Note: the PDK is modified. The flow below ran on IHP SG13G2 with a modified .lib file, in which the cells' delays, pin capacitances and power were randomly rescaled. The results are therefore not those of the original IHP SG13G2. The other PDK files (.lef, .gds, wire RC) are unchanged.

==> src/rtl/hazard_if.sv <==
// hazard_if: pipeline hazard-status and control bundle between the datapath and hazard_ctrl.
interface hazard_if #(parameter int PERF_W = 16);
    logic [4:0] i_rs1D, i_rs2D, i_rs1E, i_rs2E, i_rdE, i_rdM, i_rdW;
    logic i_rd_wrenE, i_rd_wrenM, i_rd_wrenW;
    logic [1:0] i_wb_selE;
    logic i_pc_selE, i_lsu_reqM, i_lsu_ackM;
    logic o_stallF, o_stallD, o_stallE, o_stallM;
    logic o_flushD, o_flushE, o_flushW;
    logic [1:0] o_fwd_aE, o_fwd_bE;
    logic o_mem_err;
    logic [PERF_W-1:0] o_stall_cnt;
    modport master (
        output i_rs1D, i_rs2D, i_rs1E, i_rs2E, i_rdE, i_rdM, i_rdW,
        output i_rd_wrenE, i_rd_wrenM, i_rd_wrenW, i_wb_selE, i_pc_selE, i_lsu_reqM, i_lsu_ackM,
        input o_stallF, o_stallD, o_stallE, o_stallM, o_flushD, o_flushE, o_flushW,
        input o_fwd_aE, o_fwd_bE, o_mem_err, o_stall_cnt
    );
    modport slave (
        input i_rs1D, i_rs2D, i_rs1E, i_rs2E, i_rdE, i_rdM, i_rdW,
        input i_rd_wrenE, i_rd_wrenM, i_rd_wrenW, i_wb_selE, i_pc_selE, i_lsu_reqM, i_lsu_ackM,
        output o_stallF, o_stallD, o_stallE, o_stallM, o_flushD, o_flushE, o_flushW,
        output o_fwd_aE, o_fwd_bE, o_mem_err, o_stall_cnt
    );
endinterface

==> src/rtl/hazard_ctrl.sv <==
// hazard_ctrl: stall/flush/forwarding control for the 5-stage pipeline, with LSU wait FSM and stall counter.
module hazard_ctrl #(
    parameter int MEM_TIMEOUT = 64,
    parameter int PERF_W      = 16
) (
    input logic     i_clk,
    input logic     i_rst_n,
    hazard_if.slave hz
);
    localparam int CW = $clog2(MEM_TIMEOUT + 1);
    localparam logic [1:0] RUN = 2'd0, MEM_WAIT = 2'd1, ERR = 2'd2;
    logic [1:0] state_q, state_d;
    logic [CW-1:0] wait_cnt_q, wait_cnt_d;
    logic [PERF_W-1:0] stall_cnt_q, stall_cnt_d;
    logic mem_busy, load_use, hold, br, lu;
    always_comb begin
        mem_busy = hz.i_lsu_reqM && !hz.i_lsu_ackM;
        load_use = hz.i_rd_wrenE && hz.i_wb_selE == 2'b01 && hz.i_rdE != 5'd0 &&
                   (hz.i_rdE == hz.i_rs1D || hz.i_rdE == hz.i_rs2D);
        hold = state_q == ERR || mem_busy;
        br   = !hold && hz.i_pc_selE;
        // a load-use hit on a wrong-path D instruction is dropped in favour of the redirect
        lu   = !hold && !hz.i_pc_selE && load_use;
        hz.o_stallF = i_rst_n && (hold || lu);
        hz.o_stallD = i_rst_n && (hold || lu);
        hz.o_stallE = i_rst_n && hold;
        hz.o_stallM = i_rst_n && hold;
        hz.o_flushD = i_rst_n && br;
        hz.o_flushE = i_rst_n && (br || lu);
        hz.o_flushW = i_rst_n && hold;
        hz.o_fwd_aE = !i_rst_n ? 2'b00 :
                      (hz.i_rd_wrenM && hz.i_rdM != 5'd0 && hz.i_rdM == hz.i_rs1E) ? 2'b10 :
                      (hz.i_rd_wrenW && hz.i_rdW != 5'd0 && hz.i_rdW == hz.i_rs1E) ? 2'b01 : 2'b00;
        hz.o_fwd_bE = !i_rst_n ? 2'b00 :
                      (hz.i_rd_wrenM && hz.i_rdM != 5'd0 && hz.i_rdM == hz.i_rs2E) ? 2'b10 :
                      (hz.i_rd_wrenW && hz.i_rdW != 5'd0 && hz.i_rdW == hz.i_rs2E) ? 2'b01 : 2'b00;
        hz.o_mem_err    = state_q == ERR;
        hz.o_stall_cnt  = stall_cnt_q;
        stall_cnt_d = stall_cnt_q + PERF_W'(hz.o_stallF && !(&stall_cnt_q));
        state_d    = state_q;
        wait_cnt_d = wait_cnt_q;
        if (state_q == RUN && mem_busy) begin
            state_d    = MEM_WAIT;
            wait_cnt_d = CW'(1);
        end else if (state_q == MEM_WAIT) begin
            // a dropped request counts as completion
            if (!mem_busy) begin
                state_d    = RUN;
                wait_cnt_d = '0;
            end else if (wait_cnt_q == CW'(MEM_TIMEOUT)) begin
                state_d = ERR;
            end else begin
                wait_cnt_d = wait_cnt_q + 1'b1;
            end
        end
    end
    always_ff @(posedge i_clk) begin
        if (!i_rst_n) begin
            state_q     <= RUN;
            wait_cnt_q  <= '0;
            stall_cnt_q <= '0;
        end else begin
            state_q     <= state_d;
            wait_cnt_q  <= wait_cnt_d;
            stall_cnt_q <= stall_cnt_d;
        end
    end
endmodule
==> src/flat_wrapper.sv <==
// flat-port wrapper written by rule: the top's interface ports become plain ports
module hazard_ctrl_flat 
#(
    parameter int MEM_TIMEOUT = 64,
    parameter int PERF_W      = 16
)
  (i_clk, i_rst_n, hz_i_rs1D, hz_i_rs2D, hz_i_rs1E, hz_i_rs2E, hz_i_rdE, hz_i_rdM, hz_i_rdW, hz_i_rd_wrenE, hz_i_rd_wrenM, hz_i_rd_wrenW, hz_i_wb_selE, hz_i_pc_selE, hz_i_lsu_reqM, hz_i_lsu_ackM, hz_o_stallF, hz_o_stallD, hz_o_stallE, hz_o_stallM, hz_o_flushD, hz_o_flushE, hz_o_flushW, hz_o_fwd_aE, hz_o_fwd_bE, hz_o_mem_err, hz_o_stall_cnt);
  hazard_if #(.PERF_W(PERF_W)) hz_i ();
  input logic i_clk;
  input logic i_rst_n;
  input wire logic [$bits(hz_i.i_rs1D)-1:0] hz_i_rs1D;
  input wire logic [$bits(hz_i.i_rs2D)-1:0] hz_i_rs2D;
  input wire logic [$bits(hz_i.i_rs1E)-1:0] hz_i_rs1E;
  input wire logic [$bits(hz_i.i_rs2E)-1:0] hz_i_rs2E;
  input wire logic [$bits(hz_i.i_rdE)-1:0] hz_i_rdE;
  input wire logic [$bits(hz_i.i_rdM)-1:0] hz_i_rdM;
  input wire logic [$bits(hz_i.i_rdW)-1:0] hz_i_rdW;
  input wire logic [$bits(hz_i.i_rd_wrenE)-1:0] hz_i_rd_wrenE;
  input wire logic [$bits(hz_i.i_rd_wrenM)-1:0] hz_i_rd_wrenM;
  input wire logic [$bits(hz_i.i_rd_wrenW)-1:0] hz_i_rd_wrenW;
  input wire logic [$bits(hz_i.i_wb_selE)-1:0] hz_i_wb_selE;
  input wire logic [$bits(hz_i.i_pc_selE)-1:0] hz_i_pc_selE;
  input wire logic [$bits(hz_i.i_lsu_reqM)-1:0] hz_i_lsu_reqM;
  input wire logic [$bits(hz_i.i_lsu_ackM)-1:0] hz_i_lsu_ackM;
  output wire logic [$bits(hz_i.o_stallF)-1:0] hz_o_stallF;
  output wire logic [$bits(hz_i.o_stallD)-1:0] hz_o_stallD;
  output wire logic [$bits(hz_i.o_stallE)-1:0] hz_o_stallE;
  output wire logic [$bits(hz_i.o_stallM)-1:0] hz_o_stallM;
  output wire logic [$bits(hz_i.o_flushD)-1:0] hz_o_flushD;
  output wire logic [$bits(hz_i.o_flushE)-1:0] hz_o_flushE;
  output wire logic [$bits(hz_i.o_flushW)-1:0] hz_o_flushW;
  output wire logic [$bits(hz_i.o_fwd_aE)-1:0] hz_o_fwd_aE;
  output wire logic [$bits(hz_i.o_fwd_bE)-1:0] hz_o_fwd_bE;
  output wire logic [$bits(hz_i.o_mem_err)-1:0] hz_o_mem_err;
  output wire logic [$bits(hz_i.o_stall_cnt)-1:0] hz_o_stall_cnt;
  assign hz_i.i_rs1D = hz_i_rs1D;
  assign hz_i.i_rs2D = hz_i_rs2D;
  assign hz_i.i_rs1E = hz_i_rs1E;
  assign hz_i.i_rs2E = hz_i_rs2E;
  assign hz_i.i_rdE = hz_i_rdE;
  assign hz_i.i_rdM = hz_i_rdM;
  assign hz_i.i_rdW = hz_i_rdW;
  assign hz_i.i_rd_wrenE = hz_i_rd_wrenE;
  assign hz_i.i_rd_wrenM = hz_i_rd_wrenM;
  assign hz_i.i_rd_wrenW = hz_i_rd_wrenW;
  assign hz_i.i_wb_selE = hz_i_wb_selE;
  assign hz_i.i_pc_selE = hz_i_pc_selE;
  assign hz_i.i_lsu_reqM = hz_i_lsu_reqM;
  assign hz_i.i_lsu_ackM = hz_i_lsu_ackM;
  assign hz_o_stallF = hz_i.o_stallF;
  assign hz_o_stallD = hz_i.o_stallD;
  assign hz_o_stallE = hz_i.o_stallE;
  assign hz_o_stallM = hz_i.o_stallM;
  assign hz_o_flushD = hz_i.o_flushD;
  assign hz_o_flushE = hz_i.o_flushE;
  assign hz_o_flushW = hz_i.o_flushW;
  assign hz_o_fwd_aE = hz_i.o_fwd_aE;
  assign hz_o_fwd_bE = hz_i.o_fwd_bE;
  assign hz_o_mem_err = hz_i.o_mem_err;
  assign hz_o_stall_cnt = hz_i.o_stall_cnt;
  hazard_ctrl #(.MEM_TIMEOUT(MEM_TIMEOUT), .PERF_W(PERF_W)) u_core (.i_clk(i_clk), .i_rst_n(i_rst_n), .hz(hz_i));
endmodule
==> config.mk <==
export PLATFORM = ihp-sg13g2
export DESIGN_NAME = hazard_ctrl_flat
export DESIGN_NICKNAME = d
export VERILOG_FILES = /design/src/rtl/hazard_if.sv /design/src/rtl/hazard_ctrl.sv /design/src/flat_wrapper.sv
export SDC_FILE = /design/constraint.sdc
export NUM_CORES = 1
export LEC_CHECK = 0
export BUFFER_PORTS_ARGS = -buffer_cell sg13g2_buf_2
export CELL_PAD_IN_SITES_DETAIL_PLACEMENT = 0
export CELL_PAD_IN_SITES_GLOBAL_PLACEMENT = 1
export CORE_MARGIN = 25
export CORE_UTILIZATION = 35
export DETAILED_ROUTE_END_ITERATION = 12
export LIB_FILES = /design/modified/sg13g2_stdcell_typ_1p20V_25C.lib
export PLACE_DENSITY_LB_ADDON = 0.1
export REMOVE_ABC_BUFFERS = 1
export SYNTH_ARGS = -nofsm -noshare
export SYNTH_HDL_FRONTEND = slang
export SYNTH_SLANG_ARGS = --single-unit
==> constraint.sdc <==
create_clock -name i_clk -period 1.62 [get_ports i_clk]
set_clock_uncertainty 0.15 [all_clocks]
set_input_delay 0.324 -clock i_clk [delete_from_list [all_inputs] [get_ports i_clk]]
set_output_delay 0.324 -clock i_clk [all_outputs]
set_load 0.02 [all_outputs]
==> ihp-sg13g2_excerpts/config.mk <==
# Excerpt of ihp-sg13g2/config.mk
# A value set with ?= is a default, which the design's own settings replace.
export DONT_USE_CELLS += \
sg13g2_lgcp_1 \
sg13g2_sighold \
sg13g2_slgcp_1 \
sg13g2_dfrbp_2
export IO_PLACER_V ?= Metal2
export IO_PLACER_H ?= Metal3
export CORE_MARGIN ?= 17.5
export PLACE_DENSITY ?= 0.65
export MIN_ROUTING_LAYER    ?= Metal2
export MAX_ROUTING_LAYER    ?= Metal5
==> ihp-sg13g2_excerpts/tech.lef <==
# Excerpt of ihp-sg13g2/lef/sg13g2_tech.lef
LAYER Metal1
  TYPE ROUTING ;
  DIRECTION HORIZONTAL ;
  PITCH 0.42 ;
  WIDTH 0.16 ;
END Metal1
LAYER Metal2
  TYPE ROUTING ;
  DIRECTION VERTICAL ;
  PITCH 0.48 ;
  WIDTH 0.20 ;
END Metal2
LAYER Metal3
  TYPE ROUTING ;
  DIRECTION HORIZONTAL ;
  PITCH 0.42 ;
  WIDTH 0.20 ;
END Metal3
LAYER Metal4
  TYPE ROUTING ;
  DIRECTION VERTICAL ;
  PITCH 0.48 ;
  WIDTH 0.20 ;
END Metal4
LAYER Metal5
  TYPE ROUTING ;
  DIRECTION HORIZONTAL ;
  PITCH 0.42 ;
  WIDTH 0.20 ;
END Metal5
# Excerpt of ihp-sg13g2/lef/sg13g2_stdcell.lef
SITE CoreSite
  CLASS CORE ;
  SIZE 0.48 BY 3.78 ;
END CoreSite
==> ihp-sg13g2_excerpts/setRC.tcl <==
# Excerpt of ihp-sg13g2/setRC.tcl
# Resistance in kohm and capacitance in pF, per um of wire. Final timing uses extracted values instead.
set_layer_rc -layer Metal2 -resistance 2.53519E-03 -capacitance 1.69121E-04
set_layer_rc -layer Metal3 -resistance 1.54329E-03 -capacitance 1.82832E-04
set_layer_rc -layer Metal4 -resistance 6.31424E-04 -capacitance 1.66454E-04
set_layer_rc -layer Metal5 -resistance 6.84051E-04 -capacitance 8.57431E-05
set_wire_rc -signal -resistance 2.07259E-03 -capacitance 1.73072E-04
set_wire_rc -clock -resistance 2.48603E-03 -capacitance 1.44812E-04
==> ihp-sg13g2_excerpts/modified/cells.lib <==
/* modified .lib: these are not the original PDK's values */
/* Excerpt of the modified library that the flow read. It holds, for a selection of cell families,
   the type with the most total area after synthesis of run 1. It also covers part of the worst
   setup path after layout of run 1. Delay tables are given for some arcs of that path, cut to the
   rows and columns near its slews and loads. Where several tables fit an arc's edges, the slowest
   sets its delay; tables that set no delay on this path are left out. The other tables are samples,
   cut to their first index points. Everything else is left out. */
/* /design/modified/sg13g2_stdcell_typ_1p20V_25C.lib (modified) */
library (sg13g2_stdcell_typ_1p20V_25C) {
  delay_model : table_lookup;
  capacitive_load_unit (1,pf);
  leakage_power_unit : "1pW";
  time_unit : "1ns";
  voltage_unit : "1V";
  nom_voltage : 1.2;
  power_lut_template (POWER_7x7ds1) {
    variable_1 : input_transition_time;
    variable_2 : total_output_net_capacitance;
  }
  lu_table_template (TIMING_DELAY_7x7ds1) {
    variable_1 : input_net_transition;
    variable_2 : total_output_net_capacitance;
  }
  power_lut_template (passive_POWER_7x1ds1) {
    variable_1 : input_transition_time;
  }
  cell (sg13g2_a21o_1) {
    area : 12.7008;
    cell_leakage_power : 416.318;
    pin (X) {
      direction : "output";
      function : "((A1*A2)+B1)";
      timing () {
        related_pin : "A1";
        timing_sense : positive_unate;
        timing_type : combinational;
        cell_rise (TIMING_DELAY_7x7ds1) {
          index_1 ("0.0186, 0.0966");
          index_2 ("0.001, 0.0234, 0.039");
          values ( \
            "0.0896533, 0.168121, 0.216975", \
            "0.129474, 0.208079, 0.256911" \
          );
        }
      }
    }
    pin (A1) {
      direction : "input";
      capacitance : 0.00277193;
    }
    pin (A2) {
      direction : "input";
      capacitance : 0.00286349;
    }
    pin (B1) {
      direction : "input";
      capacitance : 0.00268426;
    }
  }
  cell (sg13g2_and2_1) {
    area : 9.072;
    cell_leakage_power : 238.065;
    pin (X) {
      direction : "output";
      function : "(A*B)";
    }
    pin (A) {
      direction : "input";
      capacitance : 0.00241543;
    }
    pin (B) {
      direction : "input";
      capacitance : 0.00240931;
    }
  }
  cell (sg13g2_and3_1) {
    area : 12.7008;
    pin (X) {
      direction : "output";
      function : "(A*B*C)";
      timing () {
        related_pin : "B";
        timing_sense : positive_unate;
        timing_type : combinational;
        cell_rise (TIMING_DELAY_7x7ds1) {
          index_1 ("0.0186, 0.0966");
          index_2 ("0.001, 0.0234");
          values ( \
            "0.147666, 0.260112", \
            "0.193374, 0.306894" \
          );
        }
      }
    }
    pin (A) {
      direction : "input";
      capacitance : 0.00240893;
    }
    pin (B) {
      direction : "input";
      capacitance : 0.00238869;
    }
    pin (C) {
      direction : "input";
      capacitance : 0.00239636;
    }
  }
  cell (sg13g2_buf_1) {
    area : 7.2576;
    cell_leakage_power : 205.19;
    pin (X) {
      direction : "output";
      function : "A";
    }
    pin (A) {
      direction : "input";
      capacitance : 0.00291977;
    }
  }
  cell (sg13g2_buf_4) {
    area : 14.5152;
    pin (X) {
      direction : "output";
      function : "A";
      timing () {
        related_pin : "A";
        timing_sense : positive_unate;
        timing_type : combinational;
        cell_rise (TIMING_DELAY_7x7ds1) {
          index_1 ("0.0966, 0.174, 0.3294");
          index_2 ("0.001, 0.0936");
          values ( \
            "0.111436, 0.18746", \
            "0.140648, 0.219121", \
            "0.184156, 0.267941" \
          );
        }
      }
    }
    pin (A) {
      direction : "input";
      capacitance : 0.00477577;
    }
  }
  cell (sg13g2_dfrbpq_1) {
    area : 48.9888;
    cell_leakage_power : 1225.24;
    pin (Q) {
      direction : "output";
      function : "IQ";
      timing () {
        related_pin : "CLK";
        timing_sense : non_unate;
        timing_type : rising_edge;
        cell_rise (TIMING_DELAY_7x7ds1) {
          index_1 ("0.0186, 0.0966");
          index_2 ("0.001, 0.0234, 0.039");
          values ( \
            "0.2204, 0.312394, 0.37347", \
            "0.273375, 0.36618, 0.427419" \
          );
        }
      }
    }
    pin (CLK) {
      direction : "input";
      capacitance : 0.00368367;
      internal_power () {
        rise_power (passive_POWER_7x1ds1) {
          index_1 ("0.0186, 0.0966");
          values ( \
            "0.0114887, 0.0110869" \
          );
        }
      }
    }
    pin (D) {
      direction : "input";
      capacitance : 0.00188809;
    }
    pin (RESET_B) {
      direction : "input";
      capacitance : 0.00676526;
    }
    ff (IQ,IQN) {
      clear : "RESET_B'";
      clocked_on : "CLK";
      next_state : "D";
    }
  }
  cell (sg13g2_inv_1) {
    area : 5.4432;
    cell_leakage_power : 180.189;
    pin (Y) {
      direction : "output";
      function : "!(A)";
      timing () {
        related_pin : "A";
        timing_sense : negative_unate;
        timing_type : combinational;
        cell_rise (TIMING_DELAY_7x7ds1) {
          index_1 ("0.0186, 0.0966");
          index_2 ("0.001, 0.0234, 0.039");
          values ( \
            "0.0189195, 0.0781051, 0.117886", \
            "0.0366467, 0.117189, 0.158555" \
          );
        }
      }
    }
    pin (A) {
      direction : "input";
      capacitance : 0.00387106;
    }
  }
  cell (sg13g2_mux2_1) {
    area : 18.144;
    cell_leakage_power : 347.338;
    pin (X) {
      direction : "output";
      function : "(!S*A0)+(S*A1)";
      timing () {
        related_pin : "S";
        timing_sense : negative_unate;
        timing_type : combinational;
        when : "(A0 * !A1)";
        cell_fall (TIMING_DELAY_7x7ds1) {
          index_1 ("0.0186, 0.0966");
          index_2 ("0.001, 0.0234");
          values ( \
            "0.20098, 0.296792", \
            "0.249388, 0.345096" \
          );
        }
      }
    }
    pin (A0) {
      direction : "input";
      capacitance : 0.00319763;
    }
    pin (A1) {
      direction : "input";
      capacitance : 0.0033173;
    }
    pin (S) {
      direction : "input";
      capacitance : 0.00580786;
    }
  }
  cell (sg13g2_nand2b_1) {
    area : 9.072;
    pin (Y) {
      direction : "output";
      function : "!(!A_N*B)";
      timing () {
        related_pin : "A_N";
        timing_sense : positive_unate;
        timing_type : combinational;
        cell_rise (TIMING_DELAY_7x7ds1) {
          index_1 ("0.0186, 0.0966, 0.174");
          index_2 ("0.001, 0.0234, 0.039");
          values ( \
            "0.0453182, 0.10228, 0.140143", \
            "0.0743338, 0.131792, 0.169818", \
            "0.0926333, 0.150617, 0.188583" \
          );
        }
      }
    }
    pin (A_N) {
      direction : "input";
      capacitance : 0.00269062;
    }
    pin (B) {
      direction : "input";
      capacitance : 0.00363044;
    }
  }
  cell (sg13g2_nand3_1) {
    area : 9.072;
    cell_leakage_power : 238.015;
    pin (Y) {
      direction : "output";
      function : "!(A*B*C)";
    }
    pin (A) {
      direction : "input";
      capacitance : 0.00345572;
    }
    pin (B) {
      direction : "input";
      capacitance : 0.00361139;
    }
    pin (C) {
      direction : "input";
      capacitance : 0.003575;
    }
  }
  cell (sg13g2_nor2_1) {
    area : 7.2576;
    cell_leakage_power : 238.82;
    pin (Y) {
      direction : "output";
      function : "!(A+B)";
      timing () {
        related_pin : "A";
        timing_sense : negative_unate;
        timing_type : combinational;
        cell_rise (TIMING_DELAY_7x7ds1) {
          index_1 ("0.0186, 0.0966, 0.174");
          index_2 ("0.001, 0.0234, 0.039");
          values ( \
            "0.0352362, 0.14525, 0.220665", \
            "0.0551129, 0.171394, 0.247062", \
            "0.0659131, 0.194205, 0.270838" \
          );
        }
      }
      internal_power () {
        related_pin : "B";
        rise_power (POWER_7x7ds1) {
          index_1 ("0.0186, 0.0966, 0.174");
          index_2 ("0.001, 0.0234, 0.039");
          values ( \
            "0.00139557, 0.0016566, 0.00165816", \
            "0.00134345, 0.00149835, 0.00152054", \
            "0.00143972, 0.00148453, 0.00149642" \
          );
        }
      }
    }
    pin (A) {
      direction : "input";
      capacitance : 0.00328393;
    }
    pin (B) {
      direction : "input";
      capacitance : 0.00315258;
    }
  }
  cell (sg13g2_o21ai_1) {
    area : 9.072;
    cell_leakage_power : 219.087;
    pin (Y) {
      direction : "output";
      function : "!((A1+A2)*B1)";
      timing () {
        related_pin : "A1";
        timing_sense : negative_unate;
        timing_type : combinational;
        cell_rise (TIMING_DELAY_7x7ds1) {
          index_1 ("0.0186, 0.0966");
          index_2 ("0.001, 0.0234");
          values ( \
            "0.0715204, 0.239281", \
            "0.102023, 0.273954" \
          );
        }
      }
    }
    pin (A1) {
      direction : "input";
      capacitance : 0.00364127;
    }
    pin (A2) {
      direction : "input";
      capacitance : 0.00360785;
    }
    pin (B1) {
      direction : "input";
      capacitance : 0.0034664;
    }
  }
  cell (sg13g2_or3_1) {
    area : 12.7008;
    pin (X) {
      direction : "output";
      function : "(A+B+C)";
      timing () {
        related_pin : "C";
        timing_sense : positive_unate;
        timing_type : combinational;
        cell_fall (TIMING_DELAY_7x7ds1) {
          index_1 ("0.0186, 0.0966, 0.174");
          index_2 ("0.001, 0.0234");
          values ( \
            "0.103629, 0.172371", \
            "0.130001, 0.199342", \
            "0.151216, 0.22176" \
          );
        }
      }
    }
    pin (A) {
      direction : "input";
      capacitance : 0.00329467;
    }
    pin (B) {
      direction : "input";
      capacitance : 0.00321009;
    }
    pin (C) {
      direction : "input";
      capacitance : 0.00305191;
    }
  }
  cell (sg13g2_or4_1) {
    area : 14.5152;
    cell_leakage_power : 238.289;
    pin (X) {
      direction : "output";
      function : "(A+B+C+D)";
    }
    pin (A) {
      direction : "input";
      capacitance : 0.00328657;
    }
    pin (B) {
      direction : "input";
      capacitance : 0.00317138;
    }
    pin (C) {
      direction : "input";
      capacitance : 0.00312978;
    }
    pin (D) {
      direction : "input";
      capacitance : 0.00302551;
    }
  }
  cell (sg13g2_tiehi) {
    area : 7.2576;
    cell_leakage_power : 135.294;
    pin (L_HI) {
      direction : "output";
      function : "1";
    }
  }
  cell (sg13g2_xor2_1) {
    area : 14.5152;
    cell_leakage_power : 426.927;
    pin (X) {
      direction : "output";
      function : "(A^B)";
      timing () {
        related_pin : "A";
        timing_sense : non_unate;
        timing_type : combinational;
        cell_rise (TIMING_DELAY_7x7ds1) {
          index_1 ("0.0186, 0.0966, 0.174");
          index_2 ("0.001, 0.0234, 0.039");
          values ( \
            "0.0575517, 0.186854, 0.275412", \
            "0.0855928, 0.219292, 0.308138", \
            "0.102753, 0.246597, 0.336188" \
          );
        }
      }
      internal_power () {
        related_pin : "B";
        rise_power (POWER_7x7ds1) {
          index_1 ("0.0186, 0.0966");
          index_2 ("0.001, 0.0234, 0.039");
          values ( \
            "0.00615989, 0.00579693, 0.00560928", \
            "0.0055558, 0.00550767, 0.00538643" \
          );
        }
      }
    }
    pin (A) {
      direction : "input";
      capacitance : 0.00723904;
    }
    pin (B) {
      direction : "input";
      capacitance : 0.00647087;
    }
  }
}
The following results are with the modified .lib, not the original.
# After elaboration in Yosys (flattened, before gate mapping)
# Cells that the tools add are included.
dict set report word_totals {
  reg_bits 25
  mem_bits_ro 0
  latchBits 0
  elab_cells 74
  output_inout_bits 28
  ram_bits 0
  mem_count 0
}
dict set report op_classes {
  div_mod_pow 0
  order_cmp 0
  n_reduce_logical 38
  eq_ne 14
  n_mul 0
  n_addsub 2
  n_shift 0
  mux 14
  bitwise_logic 1
}
# operator n
set op_table {}
lappend op_table {{5-bit equality test} 6}
lappend op_table {{1-bit logical AND} 19}
lappend op_table {{16-bit by 1-bit adder with 16-bit output} 1}
lappend op_table {{16-bit AND reduction} 1}
lappend op_table {{5-bit nonzero test} 3}
lappend op_table {{7-bit two-way mux} 2}
lappend op_table {{2-bit two-way mux} 6}
lappend op_table {{2-bit AND reduction} 4}
lappend op_table {{7-bit by 1-bit adder with 7-bit output, second input constant} 1}
lappend op_table {{7-bit equality test, second input constant} 1}
lappend op_table {{1-bit two-way mux} 6}
lappend op_table {{3-bit != test, second input constant} 2}
lappend op_table {{2-bit by 1-bit equality test with 1-bit output, second input constant} 2}
lappend op_table {{1-bit zero test} 4}
lappend op_table {{1-bit logical OR} 4}
lappend op_table {{2-bit != test, second input constant} 2}
lappend op_table {{2-bit equality test, second input constant} 1}
lappend op_table {{2-bit zero test} 1}
lappend op_table {{2-bit nonzero test} 1}
lappend op_table {{2-bit OR reduction} 1}
lappend op_table {{1-bit NOT} 1}

# Depth between registers and ports, before layout
# Gate-level depths: netlist of run 1.
dict set report depth {
  word_depth 10
  ltp_mapped 8
  depth_no_buf 6
}

# Least setup slack after synthesis of run 1
# Ideal clock, no wire load.
dict set report synth_path {
  kind {reg2reg}
  startpoint {register u_core.stall_cnt_q[12], in the netlist u_core.hz.o_stall_cnt[12]}
  endpoint {register u_core.stall_cnt_q[6], in the netlist u_core.hz.o_stall_cnt[6]}
  synth_period_minus_slack_ns 1.656
  required_ns 1.290
  stages_incl_launch_ff 7
  n_path_buf 0
  setup_ns 0.180
  setup_slack_ns -0.036
  arrival_time_ns 1.326
  path_cell_list {dfrbpq_1 -> and4_1 -> nand2_1 -> nor4_1 -> nor2_2 -> nand4_1 -> mux2_1}
}
dict set report synth_via {
  elab_chain_len 4
}
# item line
set synth_rtl {}
lappend synth_rtl {{from (decl)} hazard_ctrl.sv:14} ;# logic [PERF_W-1:0] stall_cnt_q, stall_cnt_d;
lappend synth_rtl {{from (signal assigned)} hazard_ctrl.sv:65} ;# stall_cnt_q <= stall_cnt_d;
lappend synth_rtl {{16-bit AND reduction} hazard_ctrl.sv:39} ;# stall_cnt_d = stall_cnt_q + PERF_W'(hz.o_stallF && !(&stall_cnt_q));
lappend synth_rtl {{1-bit zero test} hazard_ctrl.sv:39}
lappend synth_rtl {{1-bit logical AND} hazard_ctrl.sv:39}
lappend synth_rtl {{16-bit by 1-bit adder with 16-bit output} hazard_ctrl.sv:39}
# No other way between the ends.
# A chain may end at the register's enable or synchronous reset.

# Worst setup path in the final report of run 1
dict set report layout_path {
  startpoint {register u_core.state_q[0]}
  endpoint {register u_core.stall_cnt_q[1], in the netlist u_core.hz.o_stall_cnt[1]}
}
dict set report layout_via {
  elab_chain_len 9
}
# item line
set layout_rtl {}
lappend layout_rtl {{from (decl)} hazard_ctrl.sv:12} ;# logic [1:0] state_q, state_d;
lappend layout_rtl {{from (signal assigned)} hazard_ctrl.sv:63} ;# state_q <= state_d;
lappend layout_rtl {{2-bit equality test *} hazard_ctrl.sv:20} ;# hold = state_q == ERR || mem_busy;
lappend layout_rtl {{1-bit logical OR *} hazard_ctrl.sv:20}
lappend layout_rtl {{1-bit zero test} hazard_ctrl.sv:23} ;# lu = !hold && !hz.i_pc_selE && load_use;
lappend layout_rtl {{1-bit logical AND (2 in a row)} hazard_ctrl.sv:23}
lappend layout_rtl {{1-bit logical OR *} hazard_ctrl.sv:24} ;# hz.o_stallF = i_rst_n && (hold || lu);
lappend layout_rtl {{1-bit logical AND *} hazard_ctrl.sv:24}
lappend layout_rtl {{1-bit logical AND *} hazard_ctrl.sv:39}
lappend layout_rtl {{16-bit by 1-bit adder with 16-bit output *} hazard_ctrl.sv:39}
# Mark *: on every way between the ends. The rest lies on a longest branch, timed or not.

# The excerpt's cells in the synthesized netlist of run 1
# lib_cell n area_um2
set synth_cell_usage {}
lappend synth_cell_usage {dfrbpq_1 25 1224.7}
lappend synth_cell_usage {xor2_1 24 348.4}
lappend synth_cell_usage {nor2_1 30 217.7}
lappend synth_cell_usage {mux2_1 11 199.6}
lappend synth_cell_usage {nand3_1 18 163.3}
lappend synth_cell_usage {a21o_1 9 114.3}
lappend synth_cell_usage {and2_1 10 90.7}
lappend synth_cell_usage {inv_1 15 81.6}
lappend synth_cell_usage {o21ai_1 8 72.6}
lappend synth_cell_usage {or4_1 4 58.1}
lappend synth_cell_usage {buf_1 6 43.5}
lappend synth_cell_usage {and3_1 3 38.1}
lappend synth_cell_usage {nand2b_1 3 27.2}
lappend synth_cell_usage {or3_1 1 12.7}
lappend synth_cell_usage {tiehi 1 7.3}
lappend synth_cell_usage {{other types (13)} 63 651.1}
lappend synth_cell_usage {total 231 3350.9}

# Slew, load and delay along the final worst setup path of run 1
# Loads are pin plus wire capacitance. Wire resistance can move a delay away from a plain table lookup.
dict set report layout_launch {
  kind {reg2reg}
  launch_clk_at_ns 0.2020
}
# lib_cell pins edges wire_delay_in_ns input_transition_ns fanout load_cap_pF arc_delay_ns out_arrival_ns
set layout_arcs {}
lappend layout_arcs {dfrbpq_1 {CLK -> Q} {rise -> rise} 0.0000 0.0532 2 0.0070 0.2686 0.4705}
lappend layout_arcs {nand2b_1 {A_N -> Y} {rise -> rise} 0.0000 0.0546 2 0.0107 0.0834 0.5539}
lappend layout_arcs {nand3_1 {A -> Y} {rise -> fall} 0.0001 0.0519 2 0.0096 0.0946 0.6486}
lappend layout_arcs {or3_1 {C -> X} {fall -> fall} 0.0001 0.0891 2 0.0084 0.1504 0.7992}
lappend layout_arcs {o21ai_1 {A1 -> Y} {fall -> rise} 0.0001 0.0452 1 0.0071 0.1278 0.9270}
lappend layout_arcs {buf_4 {A -> X} {rise -> rise} 0.0001 0.1193 2 0.0286 0.1427 1.0698}
lappend layout_arcs {buf_8 {A -> X} {rise -> rise} 0.0001 0.0468 4 0.0511 0.0881 1.1580}
lappend layout_arcs {and3_1 {B -> X} {rise -> rise} 0.0008 0.0379 1 0.0074 0.1911 1.3499}
lappend layout_arcs {mux2_1 {S -> X} {rise -> fall} 0.0001 0.0725 1 0.0037 0.2460 1.5960}
dict set report layout_capture {
  arrival_time_ns 1.5961
  required_ns 1.5151
  setup_slack_ns -0.0809
}

The following results are with the modified .lib, not the original.
==> key figures, run 1 <==
Outcome
  – Status: finished, violations left
  – Violated checks: setup timing

Clocking
  – Clk slew on worst S/H paths: ~0.060 ns
  – CTS tree: done
  – Sink Count: 25
  – H-tree depth: 2
  – Clk buf depth: 2
  – Hold-fix buffers at CTS: 0
  – Clk root buf: buf_4
  – CTS Buf Count: 5
  – Clk Latency, worst-skew pair: ~0.21 ns

Critical path
  – Reg2Reg Depth: 8
  – FF-to-FF setup slack: -0.08 ns
  – CP Launch Type: flop
  – CP peak stage delay: between 0.2 and 0.3 ns
  – Crit-path cells: nand2b_1, nand3_1, or3_1, o21ai_1, buf_4, buf_8, and3_1, mux2_1
  – Critical path arrival: 1.60 ns
  – CP endpoint kind: flop
  – Worst r2r src: u_core.state_q[0]$_SDFFE_PN0P_
  – WS Path Type: flop to flop
  – Worst path required time: 1.52 ns
  – Crit Path Max Fanout: 4
  – RR Endpoint: u_core.hz.o_stall_cnt[1]$_SDFF_PN0_
  – Critical path's slowest cell: dfrbpq_1

Hold path
  – Hold Crit Endpoint: u_core.hz.o_stall_cnt[15]$_SDFF_PN0_
  – Hold Crit Start: u_core.hz.o_stall_cnt[15]$_SDFF_PN0_
  – HP Class: flop to flop
  – Hold depth: 2

Floorplanning
  – Io pins: 73
  – Placeable Area: ~0.0092 mm^2
  – Starting Density: a little over a third
  – FP Rows: 25
  – DIE AREA: 0.0219 mm^2
  – Die width: 148 um
  – Tap cells: 0
  – Die Y: approximately 150 um

Power and ir drop
  – Peak supply drop: approximately 1.9 mV
  – Power Total: 1.34 mW
  – Pwr dens: around 270 mW/mm^2
  – Leakage: 668 nW

Global route
  – First-pass GRT wire length: 13.1 mm
  – Grt total ovfl: 0
  – Vias in the first global route: 2015
  – Initial antenna violation count: 0
  – Total GRT Usage: 5.38%
  – Largest net degree at the start of global routing: 8

STA
  – Final setup violating endpoints: 10
  – Worst Tran Pin Value: 0.317 ns
  – Slew margin rel.: roughly 87%
  – Max frequency: 588 MHz
  – RSZ-0062 raised after global routing: yes
  – Final Max Slew Viols: 0
  – Final Cycle Share: 105%
  – Max-fanout violation count: 0
  – Setup TNS: -0.452 ns
  – Worst setup margin: -0.0809 ns
  – Tmin final: 1.70 ns
  – Fin. Hold Viols: 0

Synth
  – Syn. warnings: 1
  – Seq/Total Area, Yosys: a little over a third
  – Post-synth cell types: 28
  – Gate Count Post-Synth: 231
  – Avg Cell Area, Syn: 14.5 um^2
  – #FFs+latches synth: 25
  – Synth Cell Area: 0.00335 mm^2

Finish
  – Final instance area: ~0.0049 mm^2
  – Share of cells above drive strength 1: 26.7%
  – Synth-to-Final Area Change: 46.0%
  – Fillers: between 500 and 600
  – Register area: 0.00122 mm^2
  – Fin nets: 418
  – # diodes: 0
  – Multi-input logic area: roughly 0.0020 mm^2
  – Layout Utilization: 53.4%

Placement
  – RD Place Congestion: 0.492
  – Pre-CTS WS: -0.225 ns
  – DP HPWL: 7.00 mm
  – Port bufs: approximately 70
  – DP Area: around 0.0044 mm^2

Detailed routing
  – Post-DRT Antenna Nets: 0
  – Vias per std cell: between 5 and 6
  – First DRT Iteration DRCs: 108
  – WL/cell: 23.1 um
  – DRC: 0
  – Routed via count: 1882
  – Pre-Repair DR Iteration Count: 4
  – Routed wire length: 8.63 mm

Job
  – MaxCap Viol Count: 0
cell usage in the layout, fill, tap and decap left out, types with 6 or more instances in the layout:
cell type and n:
buf_8 13, tiehi 25, mux2_1 11, o21ai_1 8
a21o_1 9, nor2_1 30, xnor2_1 6, nand3_1 18
a22oi_1 7, buf_4 6, buf_1 36, and2_1 10
nand2_1 9, inv_1 16, nor3_1 10, xor2_1 24
dfrbpq_1 25, buf_2 68
report_power, final:
group	switching [mW]	internal (mW)
Combinational	0.105	0.0906
Sequential	0.00209	0.870
Clock	0.170	0.102
sequential cells by signal (all words and copies together) (netlist names):
signal                 flops
u_core.state_q             2
u_core.wait_cnt_q          7
u_core.hz.o_stall_cnt     16
cells in the mapped netlist (all sizes together):
library cell	count	share of area [%]
nor2b	2	0.54
o21ai	8	2.2
a22oi	7	2.3
a21o	9	3.4
buf	9	2.5
nor2	31	6.8
and3	3	1.1
or4	4	1.7
mux2	11	6.0
a21oi	8	2.2
nand2	9	1.9
nand4	5	1.6
nor3	10	2.7
or3	1	0.38
tiehi	1	0.22
dfrbpq	25	37
and2	10	2.7
inv	15	2.4
nor4	8	2.6
nand3	18	4.9
and4	2	0.87
xor2	24	10
nand2b	3	0.81
or2	2	0.54
xnor2	6	2.6
cell families (layout without fill, tap and decap cells):
group           after synthesis  in the layout  synth area share, %
simple gates                108            108                 29.3
compound gates               32             32                 10.0
xor+xnor                     30             30                 13.0
flops                        25             25                 36.5
buf+inv                      24            143                 4.98
mux                          11             11                 5.96
other cells                   1             25                0.217
worst max path at each step:
stage	from	to	slack (ns)	cells after the start
after floorplan	u_core.state_q[1]$_SDFFE_PP0P_	u_core.hz.o_stall_cnt[1]$_SDFF_PN0_	-1.0	6
after global placement	hz_i_rdE[2]	u_core.hz.o_stall_cnt[1]$_SDFF_PN0_	-0.18	8
after detailed placement	hz_i_rdE[3]	u_core.hz.o_stall_cnt[1]$_SDFF_PN0_	-0.23	8
after CTS	u_core.state_q[0]$_SDFFE_PN0P_	hz_o_stallD	-0.11	7
after global routing	u_core.state_q[0]$_SDFFE_PN0P_	hz_o_stallD	-0.19	7
final	u_core.state_q[0]$_SDFFE_PN0P_	u_core.hz.o_stall_cnt[1]$_SDFF_PN0_	-0.08	8
area by class of cell:
type	instances	area share, %
tie	25	3.71
clock inverter	3	0.334
inverter	15	1.74
clock buffer	5	1.48
timing repair buffer	120	26.4
sequential	25	25.0
multi-input combinational	181	41.3
timing repair:
action,CTS,global route
setup endpoints to repair,11,26
pin swaps,5,13
setup buffers,6,3
gates cloned,0,0
resized for setup,10,24
worst max-delay path: cells and delay by family, from the launching register on:
kind	cells	cell delay [ns]
and+or+nand+nor	4	0.51
DFF	1	0.27
muxes	1	0.25
buffers and inverters	2	0.23
AOI/OAI and AO/OA	1	0.13
stage by stage:
step                hold WS, ns  cells
finish                    0.278    374
detailed placement        0.263    359
global placement          0.263    359
global route              0.320    374
floorplan                 0.272    246
CTS                       0.283    373
layer usage:
metal / global-route usage [%] / vias to the layer above / wire length (um)
Metal1: - / 1079 / -
Metal2: 15.0 / 785 / 5420
Metal3: 7.43 / 18 / 3100
Metal5: 0 / - / 0
Metal4: 0 / 0 / 108
Power figures use the tool's default switching activity.
==> run 2, diff against run 1 <==
Settings changed: CAP_MARGIN from default to 10, CORE_UTILIZATION 35 to 42.
Clock period 1.62 ns to 2.1 ns, I/O delays scaled along.
The following results are with the modified .lib, not the original.
==> run 2 against run 1 <==
  * The flow now finishes without violations
  * Critical path type is now flop to primary output
  * Sequential share of layout area rose by 3.7 points
  * Flip-flop and latch count did not move
  * Count of clock-buffer cells in the layout did not move
  * First-iteration DRC count fell by 30%
  * Global-route usage fell by 0.079 points
  * Critical path depth fell by 2
  * Combinational power fell by 42%
  * Cell area fell by 13%
  * Via count fell by 7.8%
  * Cell count fell by 9.9%
  * Critical endpoint is now hz_o_stallF
  * Routed wire length fell by 12%
  * Highest routed layer unchanged
==> key figures, run 2 (synthesized netlist as in run 1, its figures left out) <==
Global route
  – Vias in the first global route: 1806
  – Initial antenna violation count: 0
  – Largest net degree at the start of global routing: 9
  – First-pass GRT wire length: about 12 mm
  – Total GRT Usage: 5.30%
  – Metal2 Track Usage GR: 14.6%
  – Grt total ovfl: 0
  – Layer carrying the most global-route usage: Metal2
  – Routing usage on Metal4: 0%
  – GR Util Metal3: 7.44%

Power and ir drop
  – Pwr dens: ~230 mW/mm^2
  – Net Sw Frac: 20.1%
  – Net Switching: 0.201 mW
  – Logic pwr share: 11.4%
  – Leakage: 525 nW
  – Clock Power Share: 21.0%
  – Flop pwr share: 67.7%
  – Power Internal: 0.797 mW
  – Peak supply drop: 2.27 mV

Detailed routing
  – Routed via count: 1735
  – DRC: 0
  – Post-DRT Antenna Nets: 0
  – Vias per std cell: 5.15
  – WL/cell: 22.6 um
  – Pre-Repair DR Iteration Count: 4
  – Routed wire length: 7.62 mm
  – First DRT Iteration DRCs: 76

Floorplanning
  – Io pins: 73
  – Starting Density: between 40% and 50%
  – Tap cells: 0
  – Die width: 139 um
  – FP Rows: 23
  – DIE AREA: 0.0194 mm^2
  – Die Y: 139 um
  – Placeable Area: 0.00772 mm^2

STA
  – Max-fanout violation count: 0
  – Tmin final: between 1.5 and 2 ns
  – Fin. Hold Viols: 0
  – Slew margin rel.: 86.9%
  – Final Max Slew Viols: 0
  – Max frequency: roughly 550 MHz
  – RSZ-0062 raised after global routing: no
  – Final Cycle Share: between 80% and 90%
  – Final setup violating endpoints: 0
  – Worst Tran Pin Value: 0.329 ns
  – Hold Slack: between 0.2 and 0.3 ns

Critical path
  – FF-to-FF setup slack: roughly 0.32 ns
  – Critical path arrival: 1.26 ns
  – Worst path required time: 1.53 ns
  – CP Launch Type: flop
  – Crit Path Max Fanout: 8
  – Reg2Reg Depth: 8
  – Worst r2r src: u_core.state_q[0]$_SDFFE_PN0P_
  – RR Endpoint: u_core.hz.o_stall_cnt[10]$_SDFF_PN0_
  – WS Path Type: flop to primary output
  – CP endpoint kind: primary output

Finish
  – Fin nets: 381
  – Share of cells above drive strength 1: 23.4%
  – Commonest non-fill, non-tap cell in the layout: buf_2
  – Fillers: 474
  – Synth-to-Final Area Change: 27.2%
  – Most frequent cells in the layout: buf_2, nor2_1, dfrbpq_1, tiehi, xor2_1
  – Layout Utilization: around 55%
  – Final std cells w/o fill: between 300 and 400
  – # diodes: 0
  – Max reg flops: 16

Hold path
  – Hold Crit Start: u_core.hz.o_stall_cnt[15]$_SDFF_PN0_
  – Hold depth: 2
  – HP Class: flop to flop
  – Hold Crit Endpoint: u_core.hz.o_stall_cnt[15]$_SDFF_PN0_

Clocking
  – CTS tree: done
  – Sink Count: 25
  – Clk root buf: buf_4
  – Post-CTS setup buffers: 0
  – Hold-fix buffers at CTS: 0
  – Post-CTS sizing: 0
  – Clk Latency, worst-skew pair: 0.20 ns
  – H-tree depth: 2
  – Clk buf depth: 2
  – Clk slew on worst S/H paths: 0.06 ns
  – CTS Buf Count: 5

Placement
  – RD Place Congestion: 0.502
  – Placed cell count: 329
  – DP HPWL: 6.46 mm
  – Port bufs: slightly above 70

Outcome
  – Status: finished clean

Job
  – MaxCap Viol Count: 0
run 2: power groups by stage:
stage | combinational [mW] | clock [mW] | sequential, mW
after detailed placement | 0.113 | 0 | 0.686
after CTS | 0.114 | 0.216 | 0.675
after global routing | 0.126 | 0.237 | 0.675
after global placement | 0.113 | 0 | 0.686
after floorplan | 0.0538 | 0 | 0.686
final | 0.114 | 0.209 | 0.675
run 2: critical path: stages (launching register included):
cell and delay [ns]:
dfrbpq_1 0.31, nand2b_1 0.10, nand3_1 0.10, or3_1 0.16, o21ai_1 0.10, buf_2 0.15, buf_2 0.13
run 2: area by class of cell:
class	count	area, um^2	area share [%]
clock buffers	5	72.6	1.70
clock inverters	3	16.3	0.383
inverters	15	81.6	1.91
multi-input cells	181	1950	45.8
flip-flops and latches	25	1220	28.7
tie cells	25	181	4.26
repair buffers	83	735	17.2
run 2: layer usage:
| layer | routed length [um] | vias up |
|---|---|---|
| Metal2 | 4730 | 723 |
| Metal3 | 2850 | 9 |
| Metal1 | - | 1003 |
| Metal5 | 0 | - |
| Metal4 | 36 | 0 |
run 2: stage by stage:
stage	setup WS [ns]	total power [mW]	TNS, ns	instance area (um^2)
6_report	0.275	0.998	0	4260
2_1_floorplan	-0.607	0.740	-5.62	3440
3_5_place_dp	0.134	0.800	0	4170
3_3_place_gp	0.156	0.800	0	4170
5_1_grt	0.151	1.04	0	4260
4_1_cts	0.254	1.01	0	4260
run 2: worst max path at each step:
stage / start / endpoint / slack, ns / cells past startpoint
4_1_cts: u_core.state_q[0]$_SDFFE_PN0P_ / hz_o_stallD / 0.25 / 6
3_3_place_gp: hz_i_rdE[2] / u_core.hz.o_stall_cnt[10]$_SDFF_PN0_ / 0.16 / 9
2_1_floorplan: hz_i_lsu_ackM / u_core.hz.o_stall_cnt[1]$_SDFF_PN0_ / -0.61 / 6
5_1_grt: u_core.state_q[1]$_SDFFE_PP0P_ / hz_o_stallD / 0.15 / 6
3_5_place_dp: hz_i_rdE[2] / u_core.hz.o_stall_cnt[10]$_SDFF_PN0_ / 0.13 / 9
6_report: u_core.state_q[0]$_SDFFE_PN0P_ / hz_o_stallF / 0.27 / 6
==> run 3, diff against run 2 <==
Settings changed: CORE_UTILIZATION 42 to 35.
Clock period 2.1 ns to 1.49 ns, I/O delays scaled along.
The following results are with the modified .lib, not the original.
==> run 3 against run 2 <==
  * The flow now finishes with violations (setup timing)
  * Routed wire length grew 13%
  * Utilization grew 0.078 points
  * Sequential share of layout area shrank 4.6 points
  * Critical path type is now flop to flop
  * Clock power grew 41%
  * Critical endpoint is now u_core.hz.o_stall_cnt[1]$_SDFF_PN0_
  * Count of clock-buffer cells in the layout is the same
==> key figures, run 3 (synthesized netlist as in run 1, its figures left out) <==
Critical path
  – CP Launch Type: flop
  – CP endpoint kind: flop
  – Worst path required time: 1.38 ns
  – CP delay by family, top: simple AND/OR/NAND/NOR gates
  – Critical path arrival: 1.56 ns
  – Worst path bufs/invs: 2
  – Critical path's slowest cell: dfrbpq_1
  – CP peak stage delay: 0.27 ns
  – Crit-path cells: nand2b_2, nand3_1, or3_1, o21ai_1, buf_2, buf_8, and3_1, mux2_1
  – Crit Path Max Fanout: 3
  – WS Path Type: flop to flop

Finish
  – Max reg flops: 16
  – Most frequent cells in the layout: buf_2, buf_1, nor2_1, dfrbpq_1, tiehi
  – Share of cells above drive strength 1: 26.2%
  – Synth-to-Final Area Change: 51.2%
  – Layout Utilization: 55.3%
  – Multi-input logic area: roughly 0.0020 mm^2
  – Fillers: 556
  – Fin nets: 433
  – Commonest non-fill, non-tap cell in the layout: buf_2
  – # diodes: 0
  – Register area: 0.00122 mm^2

STA
  – Setup TNS: -2.16 ns
  – Slew margin rel.: 90.3%
  – Final setup violating endpoints: 20
  – Final Cycle Share: 112%
  – Max frequency: 600 MHz
  – Max-fanout violation count: 0
  – Worst Tran Pin Value: 0.243 ns
  – Worst setup margin: -0.177 ns
  – Fin. Hold Viols: 0
  – Final Max Slew Viols: 0
  – RSZ-0062 raised after global routing: yes
  – Tmin final: 1.67 ns

Floorplanning
  – DIE AREA: 0.0219 mm^2
  – Die width: 148 um
  – Die Y: 148 um
  – Io pins: 73
  – Starting Density: 36.6%
  – Placeable Area: 0.00916 mm^2
  – FP Rows: 25
  – Tap cells: 0

Detailed routing
  – Pre-Repair DR Iteration Count: 4
  – Routed via count: 1930
  – Routed wire length: between 8 and 9 mm
  – Post-DRT Antenna Nets: 0
  – First DRT Iteration DRCs: 86
  – WL/cell: 22.1 um
  – Vias per std cell: between 4 and 5
  – DRC: 0

Clocking
  – H-tree depth: 2
  – Clk buf depth: 2
  – Clk Latency, worst-skew pair: 0.20 ns
  – Clk slew on worst S/H paths: 0.06 ns
  – Sink Count: 25
  – Clk root buf: buf_4
  – CTS Buf Count: 5
  – CTS tree: done

Power and ir drop
  – Net Switching: around 0.3 mW
  – Logic pwr share: 15.1%
  – Leakage: 640 nW
  – Net Sw Frac: 20.5%
  – Power Total: 1.46 mW
  – Peak supply drop: 3.49 mV
  – Pwr dens: 289 mW/mm^2
  – Power Internal: 1.16 mW
  – Clock Power Share: 20.2%
  – Flop pwr share: 64.7%

Placement
  – RD Place Congestion: 0.491
  – DP HPWL: 7.01 mm
  – Port bufs: slightly above 70
  – Pre-CTS WS: -0.287 ns

Outcome
  – Status: finished, violations left
  – Violated checks: setup timing

Global route
  – First-pass GRT wire length: between 10 and 15 mm
  – Largest net degree at the start of global routing: 9
  – Grt total ovfl: 0
  – Initial antenna violation count: 0
  – Total GRT Usage: 5.51%
  – Vias in the first global route: approximately 2000

Job
  – MaxCap Viol Count: 0

Hold path
  – HP Class: input port to flop
## run 3: cell count changes in the layout (fill, tap and decap cells not counted), sizes merged
cell,change
buf,+52
## run 3: path summary, 6_finish.rpt
check | end | depth (start not counted) | slack [ns] | start
hold / removal | u_core.wait_cnt_q[0]$_SDFFE_PN0P_ | 5 | 0.29 | hz_i_lsu_ackM
setup / recovery | u_core.hz.o_stall_cnt[1]$_SDFF_PN0_ | 8 | -0.18 | u_core.state_q[0]$_SDFFE_PN0P_
setup reg to reg | u_core.hz.o_stall_cnt[1]$_SDFF_PN0_ | 8 | -0.18 | u_core.state_q[0]$_SDFFE_PN0P_
hold reg to reg | u_core.hz.o_stall_cnt[15]$_SDFF_PN0_ | 2 | 0.30 | u_core.hz.o_stall_cnt[15]$_SDFF_PN0_
## run 3: layout make-up
class	instances	share of cell area [%]
Clock buffer	5	1.43
Clock inverter	3	0.322
Inverter	15	1.75
Multi-Input combinational cell	181	39.8
Sequential cell	25	24.2
Tie cell	25	3.58
Timing Repair Buffer	135	28.9
## run 3: tightest hold or removal path: cells and delay by family
kind / cells / cell delay, ns
buffers and inverters: 2 / 0.14
AND/OR/NAND/NOR: 2 / 0.08
AO/OA/AOI/OAI: 1 / 0.09
## run 3: power by group through the flow
stage | combinational (mW) | clock (mW) | sequential (mW)
floorplan | 0.0758 | 0 | 0.968
global placement | 0.176 | 0 | 0.963
detailed placement | 0.177 | 0 | 0.963
CTS | 0.212 | 0.311 | 0.947
global route | 0.245 | 0.336 | 0.946
finish | 0.221 | 0.295 | 0.948
## run 3: what timing repair did
item                       CTS  global route
gates resized for setup     28            10
setup endpoints to repair   26            27
pin swaps                   18             6
hold buffers                 0             0
setup buffers                5             2
## run 3: layer usage
layer | vias up | wire length [um] | track usage, %
Metal1 | 1113 | - | -
Metal2 | 807 | 5290 | 15.4
Metal3 | 10 | 3180 | 7.57
Metal4 | 0 | 123 | 0
Metal5 | - | 0 | 0
## run 3: metrics by stage
step	hold slack [ns]	cell area [um^2]	cells
global placement	0.261	4520	375
detailed placement	0.266	4520	375
CTS	0.276	4970	387
finish	0.286	5070	389
global route	0.328	5070	389
floorplan	0.272	3440	246
